`config.mk`:
```
export PLATFORM = asap7
export DESIGN_NAME = if_fetch_unit
export DESIGN_NICKNAME = d
export VERILOG_FILES = /design/src/rtl/if_pkg.sv /design/src/rtl/if_id_reg.sv /design/src/rtl/if_fetch_unit.sv
export SDC_FILE = /design/constraint.sdc
export NUM_CORES = 1
export LEC_CHECK = 0
export ABC_AREA = 1
export BUFFER_PORTS_ARGS = -buffer_cell BUFx2_ASAP7_75t_R
export CAP_MARGIN = 25
export CORE_MARGIN = 1.2
export CORE_UTILIZATION = 30
export CORNER = WC
export CTS_BUF_LIST = BUFx8_ASAP7_75t_R
export CTS_CLUSTER_SIZE = 16
export DETAILED_ROUTE_END_ITERATION = 10
export SLEW_MARGIN = 20
export SYNTH_ARGS = -nofsm -noshare
export SYNTH_HDL_FRONTEND = slang
export SYNTH_HIERARCHICAL = 1
export SYNTH_MINIMUM_KEEP_SIZE = 0
export SYNTH_SLANG_ARGS = --single-unit
```
`constraint.sdc`:
```
# times in ps, capacitances in fF
create_clock -name clk -period 1103 [get_ports clk]
set_input_delay 165.45 -clock clk [delete_from_list [all_inputs] [get_ports clk]]
set_output_delay 165.45 -clock clk [all_outputs]
set_load 3 [all_outputs]
```
`src/rtl/if_pkg.sv`:
```
// if_pkg: shared types and constants for the instruction fetch stage
package if_pkg;
    localparam int XLEN = 32;
    localparam logic [XLEN-1:0] IF_NOP_INSTR = 32'h0000_0013;
    localparam logic [XLEN-1:0] IF_RESET_PC = 32'h0000_0000;
    typedef enum logic [1:0] {BOOT, RUN, HALT} state_t;
endpackage

```
`src/rtl/if_id_reg.sv`:
```
// if_id_reg: IF/ID pipeline register with load, bubble and hold
module if_id_reg
    import if_pkg::*;
#(
    parameter logic [XLEN-1:0] NOP_INSTR = IF_NOP_INSTR
) (
    input  logic            clk,
    input  logic            reset,
    input  logic            load,
    input  logic            bubble,
    input  logic [XLEN-1:0] pc,
    input  logic [XLEN-1:0] instr,
    output logic            ifid_valid,
    output logic [XLEN-1:0] ifid_pc,
    output logic [XLEN-1:0] ifid_pc_plus4,
    output logic [XLEN-1:0] ifid_instr
);
    always_ff @(posedge clk) begin
        if (reset) begin
            ifid_valid <= 1'b0;
            ifid_pc <= '0;
            ifid_pc_plus4 <= '0;
            ifid_instr <= NOP_INSTR;
        end else if (bubble) begin
            ifid_valid <= 1'b0;
            ifid_instr <= NOP_INSTR;
        end else if (load) begin
            ifid_valid <= 1'b1;
            ifid_pc <= pc;
            ifid_pc_plus4 <= pc + 32'd4;
            ifid_instr <= instr;
        end
    end
endmodule

```
`src/rtl/if_fetch_unit.sv`:
```
// if_fetch_unit: PC register, fetch FSM, misaligned-redirect trap and IF/ID register
module if_fetch_unit
    import if_pkg::*;
#(
    parameter logic [XLEN-1:0] RESET_PC = IF_RESET_PC,
    parameter logic [XLEN-1:0] NOP_INSTR = IF_NOP_INSTR
) (
    input  logic            clk,
    input  logic            reset,
    input  logic            stall,
    input  logic            redirect_valid,
    input  logic [XLEN-1:0] redirect_target,
    output logic [XLEN-1:0] imem_addr,
    input  logic [XLEN-1:0] imem_rdata,
    output logic            ifid_valid,
    output logic [XLEN-1:0] ifid_pc,
    output logic [XLEN-1:0] ifid_pc_plus4,
    output logic [XLEN-1:0] ifid_instr,
    output logic            fetch_fault,
    output logic [XLEN-1:0] fault_pc
);
    state_t state, state_next;
    logic [XLEN-1:0] pc, pc_next;
    logic run, misaligned, load, bubble, fault_set;
    assign imem_addr = pc;
    assign misaligned = |redirect_target[1:0];
    always_ff @(posedge clk) begin
        state <= reset ? BOOT : state_next;
    end
    always_comb begin
        state_next = (state == BOOT) ? RUN :
                     (state == RUN && redirect_valid && misaligned) ? HALT : state;
    end
    always_comb begin
        run = (state == RUN);
        bubble = !run || redirect_valid;
        load = run && !redirect_valid && !stall;
        fault_set = run && redirect_valid && misaligned;
        pc_next = (run && redirect_valid && !misaligned) ? redirect_target :
                  load ? pc + 32'd4 : pc;
    end
    always_ff @(posedge clk) begin
        if (reset) begin
            pc <= RESET_PC;
            fetch_fault <= 1'b0;
            fault_pc <= '0;
        end else begin
            pc <= pc_next;
            if (fault_set) begin
                fetch_fault <= 1'b1;
                fault_pc <= redirect_target;
            end
        end
    end
    if_id_reg #(.NOP_INSTR(NOP_INSTR)) u_if_id (
        .clk           (clk),
        .reset         (reset),
        .load          (load),
        .bubble        (bubble),
        .pc            (pc),
        .instr         (imem_rdata),
        .ifid_valid    (ifid_valid),
        .ifid_pc       (ifid_pc),
        .ifid_pc_plus4 (ifid_pc_plus4),
        .ifid_instr    (ifid_instr)
    );
endmodule

```
==> metrics.md, run 1 <==
| Metric | Value |
|---|---|
| Status | finished clean |
| Die span in x | 23.3 um |
| Main combinational cell family by area after synthesis | compound AO/OA/AOI/OAI gates |
| Sink Count | 160 |
| Fin. Hold Viols | 0 |
| RR Startpoint | state[1] |
| NetSw | 75.5 uW |
| Row cnt | 76 |
| Inserted Diodes | 0 |
| Seq cells post-synth | 160 |
| Power Dens Cells | 1830 nW/um^2 |
| Clock slew at reported path FFs | 28 ps |
| Setup Crit Path Kind | flop to flop |
| Final min period | 707 ps |
| Die height | 23.3 um |
| Hpwl dp | 2.62 mm |
| WL final | 3.38 mm |
| Drt pass-1 iters | 4 |
| Reg power frac | 0.513 |
| Hold path startpoint | imem_addr[3] |
| Dpl ws | 328 ps |
| Port bufs | 227 |
| Vias in the first global route | 8932 |
| Post-route ant nets | 0 |
| Final Slew Violations | 0 |
| Root buffer cell | BUFx8 |
| # DRC | 0 |
| FMAX | 1410 MHz |
| CP Data Required Time | 1176 ps |
| Later-pin clock latency in the skew report | 97 ps |
| Post-CTS Setup Bufs | 0 |
| Distinct cells, synth | 30 |
| Post-Syn Area | 131 sq um |
| Clock tree buffer depth | 2 |
| Setup crit start kind | flop |
| Post-CTS sizing | 0 |
| Avg Cell Area, Syn | 0.118 sq um |
| Compound-Gate Fraction of Synth Area | 0.265 |
| CTS Buf Count | 17 |
| LEAKAGE | 2070 nW |
| XOR/XNOR share of the synthesized area | 0.00623 |
| CP endpoint kind | flop |
| Simple-Gate Fraction of Synth Area | 0.256 |
| Post-CTS Hold Fix Bufs | 0 |
| Fin worst setup slack | 396 ps |
| Synth Warn # | 33 |
| Synth-to-Final Area Change | 16.1% |
| Layout cell share with drive strength beyond 1 | 0.402 |
| RSZ-0062 raised after global routing | no |
| P_int | 201 uW |
| Clk_skew | 8.81 ps |
| Routed vias | 9567 |
| Worst-path fanout max | 45 |
| Peak VDD IR | 0.000725 V |
| Initial Util | 0.306 |
| Commonest non-fill, non-tap cells in the layout | BUFx2, INVx1, OA21x2 |
| TritonCTS clock tree | built |
| Combinational power share | 0.134 |
| Via density | 6.54 |
| Least-Margin Pin Slew | 240 ps |
| Post-synthesis adder-cell area fraction | 0 |
| Final Net Count | 1366 |
| Overflow after GRT | 0 |
| Clk pwr share | 0.353 |
| Endpoints failing setup | 0 |
| IO Pins | 230 |
| CTS HTree Levels | 4 |
| CP startpoint | state[1] |
| Hold/Removal Path Class | flop to flop |
| Die area | 543 sq um |
| Total of max-cap violations | 0 |
| Largest net degree at the start of global routing | 50 |
| Tot Pwr | 279 uW |
| Fin crit share | 0.641 |
| Wire length of the first global-routing pass | 4.99 mm |
| Setup TNS | 0 ps |
| Routability Congestion | 0.563 |
| Sequential fraction of the synthesis area | 0.356 |
| Mapped Cells | 1109 |
| Switch share | 0.271 |
| Max transition margin | 0.251 |
| Core area | 428 sq um |
| Overall routing resource usage | 0.0746 |
| Wire per inst | 2.31 um |
| Commonest non-fill, non-tap cell in the layout | BUFx2 |
| Initial DRC count | 160 |
| Crit path DAT | 780 ps |
cell type report:
| cell class | count | area [sq um] |
|---|---|---|
| Fill cell | 2117 | 276 |
| Timing Repair Buffer | 241 | 18.4 |
| Tie cell | 4 | 0.175 |
| Clock buffer | 17 | 2.97 |
| Clock inverter | 14 | 1.15 |
| Tap cell | 152 | 4.43 |
| Multi-Input combinational cell | 664 | 68.9 |
| Inverter | 210 | 9.32 |
| Sequential cell | 160 | 46.7 |
flip-flops by register name, summed over array words and instances, names as in the netlist:
register,cells
state,2
imem_addr,30
fault_pc,32
u_if_id/ifid_pc_plus4,30
u_if_id/ifid_instr,32
u_if_id/ifid_valid,1
fetch_fault,1
u_if_id/ifid_pc,32
worst max-delay path, cell delays in order, from the launching register on:
cell and delay (ps):
DFFHQNx1 91, INVx1 26, OR3x1 53, NOR2x2 97, NAND2x2 122, BUFx3 140
NOR2x1 64, INVx1 22, OA211x2 41
synth_stat cells (all sizes together):
master | count | area share
NAND3 | 24 | 0.029
AND2 | 36 | 0.024
XNOR2 | 2 | 0.0024
OAI21 | 11 | 0.0098
NOR3 | 3 | 0.0037
OA211 | 21 | 0.019
AOI21 | 72 | 0.064
NOR2 | 117 | 0.084
AND3 | 11 | 0.0082
NAND2 | 139 | 0.097
AO21 | 23 | 0.015
OA21 | 161 | 0.13
AOI22 | 28 | 0.031
BUF | 74 | 0.046
OR2 | 3 | 0.0020
OR4 | 2 | 0.0016
TIELO | 1 | 0.00033
XOR2 | 3 | 0.0038
INV | 210 | 0.071
OR3 | 8 | 0.0053
DFFHQN | 160 | 0.36
worst paths after layout:
check	end	slack, ps	cells past startpoint
worst max-delay path	u_if_id/ifid_pc[23]	396	8
worst min-delay path	imem_addr[3]	93	1
worst max register to register	u_if_id/ifid_pc[23]	396	8
worst min register to register	imem_addr[3]	93	1
layer usage:
layer  up-vias  wire length, um  track usage
M6           0                0            0
M1        3839                -            -
M7           -                0            0
M3         468             1490        0.138
M5           2               88       0.0154
M4         104              344       0.0349
M2        5154             1460        0.177
power by group through the flow:
stage	logic, mW	registers, mW	clock network (mW)
floorplan	0.0270	0.148	0
global placement	0.0367	0.148	0
detailed placement	0.0373	0.148	0
CTS	0.0375	0.143	0.100
global route	0.0396	0.143	0.105
finish	0.0374	0.143	0.0983
through the flow:
step | instances | utilization | instance area [sq um] | hold slack (ps)
after detailed placement | 1429 | 0.344 | 147 | 93.6
after global placement | 1424 | 0.343 | 147 | 90.9
after global routing | 1462 | 0.355 | 152 | 91.9
final | 1462 | 0.355 | 152 | 92.8
after CTS | 1460 | 0.354 | 151 | 93.8
after floorplan | 1112 | - | 131 | 87.8
cells by family (layout without fill, tap and decap cells):
family	Yosys count	count (layout)
flops	160	160
simple gates	343	343
xor+xnor	5	5
buf+inv	284	482
compound gates	316	316
other cells	1	4
Note: power is estimated with default switching activity, not from simulation.
==> run 2: changes to the inputs <==
Settings changed: ABC_AREA 1 to 0.
Clock period 1103 ps to 711 ps, I/O delays scaled along.
==> metrics.md, run 2 <==
| Metric | Value |
|---|---|
| Compound-Gate Fraction of Synth Area | 0.251 (-0.0138) |
| Cell-by-cell listing of the critical path | INVx1, OR4x2, INVx2, AND2x2, BUFx3, NAND2x1, OA211x2 |
| Flop2flop setup slack | 102 ps (-294 ps) |
| Die height | 22.8 um (-1.9%) |
| Status | finished clean |
| Post-Syn Area | 125 sq um (-4.3%) |
| Clock tree buffer depth | 2 (unchanged) |
| Fin crit share | 0.856 (+0.215) |
| Inserted Diodes | 0 (unchanged) |
| Worst Reg2Reg Path Length in Cells | 7 (-1) |
| Layout cell share with drive strength beyond 1 | 0.416 (+0.0140) |
| WL final | 3.48 mm (+2.9%) |
| Commonest non-fill, non-tap cells in the layout | BUFx2, INVx1, DFFHQNx1 |
| Filler cells | 2028 (-4.2%) |
| Main combinational cell family by area after synthesis | compound AO/OA/AOI/OAI gates |
| Largest net degree at the start of global routing | 50 (unchanged) |
| DP Area | 135 sq um (-8.4%) |
| Main synth FF type | DFFHQNx1 |
| Storage element area | 46.7 sq um (unchanged) |
| Commonest non-fill, non-tap cell in the layout | BUFx2 |
| Seq cells post-synth | 160 (unchanged) |
| Hpwl dp | 2.60 mm (-0.71%) |
| Later-pin clock latency in the skew report | 95 ps (-2 ps) |
| Die area | 522 sq um (-3.9%) |
| Post-Place Cells | 1271 (-11%) |
| Overflow after GRT | 0 (unchanged) |
| Core area | 412 sq um (-3.6%) |
| Via density | 7.36 (+12%) |
| Final Slew Violations | 0 (unchanged) |
| Die span in x | 22.8 um (-1.9%) |
| Setup Crit Path Kind | flop to flop |
| Distinct cells, synth | 48 (+60%) |
| Drt pass-1 iters | 6 (+2) |
| Worst hold slack | 40.6 ps (-52.1 ps) |
| Synth-to-Final Area Change | 11.6% |
| FMAX | 1640 MHz (+16%) |
| Vias in the first global route | 8506 (-4.8%) |
| CP bufs+invs | 3 (unchanged) |
| Setup crit start kind | flop |
| Endpoints failing setup | 0 (unchanged) |
| CP endpoint kind | flop |
| Largest registers | fault_pc (32), u_if_id/ifid_instr (32), u_if_id/ifid_pc (32) |
| Routability Congestion | 0.560 (-0.62%) |
| Initial Util | 0.304 (-0.00216) |
| Worst Hold Depth | 3 (+2) |
| Sequential fraction of the synthesis area | 0.372 (+0.0160) |
| Design area | 140 sq um (-8.0%) |
| CP Data Required Time | 797 ps (-380 ps) |
| Clock slew at reported path FFs | 27 ps (about the same) |
| RSZ-0062 raised after global routing | no |
| Power Dens Cells | 3170 nW/um^2 (+73%) |
| Worst-path fanout max | 22 (-51%) |
| XOR/XNOR share of the synthesized area | 0.0222 (+0.0160) |
| Post-route ant nets | 0 (unchanged) |
| Synth Warn # | 33 (unchanged) |
| Final min period | 609 ps (-98.1 ps) |
| Post-synthesis adder-cell area fraction | 0 (unchanged) |
| Fin worst setup slack | 102 ps (-294 ps) |
| CP Depth | 7 (-1) |
| Post-CTS Hold Fix Bufs | 0 (unchanged) |
| # DRC | 0 (unchanged) |
| Port bufs | 227 (unchanged) |
| Wire per inst | 2.67 um (+15%) |
| CTS HTree Levels | 4 (unchanged) |
| Footprint of the multi-input gates | 57.5 sq um (-17%) |
| Fin. Hold Viols | 0 (unchanged) |
| Area leader, netlist | DFFHQNx1 |
| IO Pins | 230 (unchanged) |
| Final Net Count | 1208 (-12%) |
| Mapped Cells | 1042 (-6.0%) |
| Clk_skew | 6.61 ps (-2.20 ps) |
| Initial DRC count | 299 (+87%) |
| Wire length of the first global-routing pass | 5.12 mm (+2.6%) |
| Sink Count | 160 (unchanged) |
| LEAKAGE | 1940 nW (-6.4%) |
| Dpl ws | 103 ps (-225 ps) |
| Util after Layout | 0.339 (-0.0160) |
| Crit path DAT | 694 ps (-86 ps) |
| Least-Margin Pin Slew | 235 ps (-4.17 ps) |
| Simple-Gate Fraction of Synth Area | 0.186 (-0.0694) |
| Most frequent cell after synthesis | INVx1 |
| Row cnt | 75 (-1.3%) |
| Routed vias | 9589 (+0.23%) |
| CP delay by family, top | simple AND/OR/NAND/NOR gates |
| Top cells by area, synth | DFFHQNx1, OA211x2, BUFx2, INVx1, AO21x1 |
| Peak VDD IR | 0.00146 V (+100%) |
| Synth async-reset ratio | 0 (unchanged) |
| Avg Cell Area, Syn | 0.120 sq um (+1.9%) |
| Max transition margin | 0.264 (+0.0130) |
| Tot Pwr | 443 uW (+59%) |
| Post-CTS sizing | 0 (unchanged) |
| Post-CTS Setup Bufs | 0 (unchanged) |
| Hold/Removal Path Class | primary input to flop |
| TritonCTS clock tree | built |
| CP max stage delay | 114 ps (-25 ps) |
| Root buffer cell | BUFx8 |
| Fin cells | 1303 (-11%) |
| Synth top area share | 0.372 (+0.0160) |
| Crit-path slowest cell | OR4x2 |
| Setup TNS | 0 ps (unchanged) |
| Total of max-cap violations | 0 (unchanged) |
| CTS Buf Count | 17 (unchanged) |
| Commonest cells in the netlist | INVx1, DFFHQNx1, BUFx2 |
| Overall routing resource usage | 0.0783 (+0.00369) |
## run 2: changes by cell type after synthesis, moves of 25 or more
cell,before,now
INVx1,206,180
NOR2x1,103,17
OA211x2,21,101
AOI22x1,28,2
AO21x1,23,53
BUFx2,58,153
AO32x1,0,25
AOI21x1,72,23
OA21x2,161,34
OR3x1,8,45
NAND2x1,130,53
## run 2: worst register-to-register path, stage by stage (launching register included)
cell      delay (ps)
DFFHQNx1          98
INVx1             31
OR4x2            115
INVx2             79
AND2x2           109
BUFx3             93
NAND2x1           23
OA211x2           53
## run 2: area by class of cell
class                      instances  share of cell area
tap                              150              0.0313
sequential                       160               0.333
inverter                         181              0.0572
tie                                4             0.00125
timing repair buffer             246               0.130
clock inverter                    14              0.0126
clock buffer                      18              0.0225
multi-input combinational        530               0.411
## run 2: logic make-up (layout without fill, tap and decap cells)
| kind of cell | count (synthesis) | after routing |
|---|---|---|
| buffers and inverters | 351 | 459 |
| AOI/OAI and AO/OA | 274 | 274 |
| and+or+nand+nor | 239 | 239 |
| DFF | 160 | 160 |
| xor gates and xnor gates | 17 | 17 |
| other | 1 | 4 |
## run 2: where the power goes
| part | switching [mW] | leakage (nW) | internal (mW) | total [mW] |
|---|---|---|---|---|
| clock network | 0.0876 | 81.5 | 0.0760 | 0.164 |
| logic | 0.0323 | 1440 | 0.0234 | 0.0571 |
| registers | 0.00317 | 412 | 0.219 | 0.222 |
| total | 0.123 | 1940 | 0.318 | 0.443 |
## run 2: final timing paths
kind                                    start                        to
worst max-delay path                 state[1]  u_if_id/ifid_pc_plus4[4]
worst min-delay path            imem_rdata[1]     u_if_id/ifid_instr[1]
worst max register to register       state[1]  u_if_id/ifid_pc_plus4[4]
worst min register to register    fetch_fault               fetch_fault
## run 2: per-layer routing
layer / vias to the layer above / global-route usage / routed length, um
M7: - / 0 / 0
M4: 99 / 0.0383 / 386
M6: 0 / 0 / 0
M2: 5219 / 0.184 / 1430
M3: 624 / 0.144 / 1570
M1: 3647 / - / -
M5: 0 / 0.0172 / 89
==> run 3: changes to the inputs <==
Clock period 711 ps to 757 ps, I/O delays scaled along.
==> metrics.md, run 3 (synthesized netlist as in run 2, its figures left out) <==
| Metric | Value |
|---|---|
| Status | finished clean |
| Peak VDD IR | 0.00123 V (-16%) |
| Commonest non-fill, non-tap cells in the layout | BUFx2, INVx1, DFFHQNx1 |
| Flop2flop setup slack | 194 ps (+92 ps) |
| Setup TNS | 0 ps (unchanged) |
| Later-pin clock latency in the skew report | 95 ps (about the same) |
| Final Net Count | 1207 (-0.083%) |
| Setup Crit Path Kind | flop to flop |
| CP startpoint | state[1] |
| Worst hold slack | 48.9 ps (+8.24 ps) |
| Hpwl dp | 2.56 mm (-1.6%) |
| Vias in the first global route | 8594 (+1.0%) |
| Max transition margin | 0.274 (+0.00954) |
| # DRC | 0 (unchanged) |
| Endpoints failing setup | 0 (unchanged) |
| Largest registers | fault_pc (32), u_if_id/ifid_instr (32), u_if_id/ifid_pc (32) |
| WL final | 3.47 mm (-0.40%) |
| Wire length of the first global-routing pass | 5.07 mm (-0.94%) |
| Switch share | 0.271 (-0.00628) |
| Crit-path slowest cell | AND2x2 |
| Via density | 7.43 (+0.99%) |
| Routability Congestion | 0.564 (+0.84%) |
| P_int | 301 uW (-5.4%) |
| DP Area | 135 sq um (about the same) |
| Routed vias | 9669 (+0.83%) |
| Layout cell share with drive strength beyond 1 | 0.416 (about the same) |
| RR Startpoint | state[1] |
| CP Data Required Time | 841 ps (+44 ps) |
| Root buffer cell | BUFx8 |
| Design area | 140 sq um (about the same) |
| CTS HTree Levels | 4 (unchanged) |
| Post-CTS sizing | 0 (unchanged) |
| Post-CTS Setup Bufs | 0 (unchanged) |
| NetSw | 113 uW (-8.3%) |
| Fin crit share | 0.743 (-0.113) |
| IO Pins | 230 (unchanged) |
| TritonCTS clock tree | built |
| Port bufs | 227 (unchanged) |
| Wire per inst | 2.66 um (-0.25%) |
| Most frequent cell on the critical path | INVx1 |
| Hold path startpoint | imem_rdata[0] |
| LEAKAGE | 1950 nW (+0.47%) |
| Die area | 522 sq um (unchanged) |
| Initial DRC count | 234 (-22%) |
| CP max stage delay | 114 ps (about the same) |
| Setup crit end | u_if_id/ifid_pc_plus4[6] |
| Hold/Removal Path Class | primary input to flop |
| Power Dens Cells | 2970 nW/um^2 (-6.2%) |
| Core area | 412 sq um (unchanged) |
| Clk_skew | 6.44 ps (-0.169 ps) |
| Die span in x | 22.8 um (unchanged) |
| Clock tree buffer depth | 2 (unchanged) |
| Final Slew Violations | 0 (unchanged) |
| Post-route ant nets | 0 (unchanged) |
| Largest net degree at the start of global routing | 58 (+16%) |
| Worst-path fanout max | 35 (+59%) |
| Least-Margin Pin Slew | 232 ps (-3.05 ps) |
| Die height | 22.8 um (unchanged) |
| Overflow after GRT | 0 (unchanged) |
| Overall routing resource usage | 0.0779 (-0.000340) |
| Crit path DAT | 647 ps (-48 ps) |
| Cell-by-cell listing of the critical path | INVx1, OR3x1, INVx1, AND2x2, BUFx5, NAND2x1, OA211x2 |
| Total of max-cap violations | 0 (unchanged) |
| Initial Util | 0.304 (unchanged) |
| FMAX | 1780 MHz (+8.2%) |
| Synth-to-Final Area Change | 11.6% (about the same) |
| R2R Path End | u_if_id/ifid_pc_plus4[6] |
| Reg power frac | 0.503 (about the same) |
| Clk pwr share | 0.365 (-0.004) |
| Final min period | 563 ps (-46.0 ps) |
| CP endpoint kind | flop |
| Row cnt | 75 (unchanged) |
| Sink Count | 160 (unchanged) |
| Drt pass-1 iters | 4 (-2) |
| CTS Buf Count | 17 (unchanged) |
| Worst Reg2Reg Path Length in Cells | 7 (unchanged) |
| Fin. Hold Viols | 0 (unchanged) |
| Inserted Diodes | 0 (unchanged) |
| RSZ-0062 raised after global routing | no |
| Combinational power share | 0.132 (+0.003) |
| Clock slew at reported path FFs | 27 ps (about the same) |
| Post-CTS Hold Fix Bufs | 0 (unchanged) |
| Setup crit start kind | flop |
| Commonest non-fill, non-tap cell in the layout | BUFx2 |
==> run 3: cell count changes in the layout (fill, tap and decap cells not counted), sizes merged <==
cell / before / now
INV: 193 / 192
CKINVDC: 2 / 1
==> run 3: through the flow <==
step | utilization | power, mW | setup WS, ps | instances
6_report | 0.339 | 0.416 | 194 | 1301
5_1_grt | 0.339 | 0.427 | 170 | 1301
4_1_cts | 0.339 | 0.417 | 197 | 1299
3_5_place_dp | 0.327 | 0.271 | 182 | 1268
3_3_place_gp | 0.326 | 0.270 | 187 | 1264
2_1_floorplan | - | 0.259 | 197 | 1045
==> run 3: power by group through the flow <==
stage	logic (mW)	registers, mW	clock network (mW)
final	0.0549	0.209	0.152
after global routing	0.0576	0.209	0.160
after CTS	0.0549	0.209	0.153
after detailed placement	0.0547	0.216	0
after global placement	0.0538	0.216	0
after floorplan	0.0430	0.216	0
==> run 3: worst max-delay path, delay by kind of cell (launching register included) <==
family / cells / cell delay [ps]
AND/OR/NAND/NOR: 3 / 193
AO/OA/AOI/OAI: 1 / 53
flip-flops: 1 / 98
buffers and inverters: 3 / 196
==> run 3: area by class of cell <==
| class | instances | area [sq um] |
|---|---|---|
| Fill cell | 2023 | 272 |
| Multi-Input combinational cell | 530 | 57.5 |
| Sequential cell | 160 | 46.7 |
| Timing Repair Buffer | 245 | 18.5 |
| Inverter | 181 | 8.00 |
| Tap cell | 150 | 4.37 |
| Clock buffer | 19 | 3.32 |
| Clock inverter | 12 | 1.25 |
| Tie cell | 4 | 0.175 |
==> run 3: how the worst min path moves through the flow <==
| stage | to | cells after the start |
|---|---|---|
| 2_1_floorplan | fetch_fault | 1 |
| 3_3_place_gp | fetch_fault | 1 |
| 3_5_place_dp | fetch_fault | 1 |
| 4_1_cts | u_if_id/ifid_instr[0] | 3 |
| 5_1_grt | u_if_id/ifid_instr[0] | 3 |
| 6_report | u_if_id/ifid_instr[0] | 3 |
==> run 3: layer usage <==
layer  GRT usage  vias up  routed length, um
M1             -     3645                  -
M2         0.182     5246               1440
M3         0.140      665               1510
M4        0.0435      113                421
M5        0.0177        0                 94
M6             0        0                  0
M7             0        -                  0
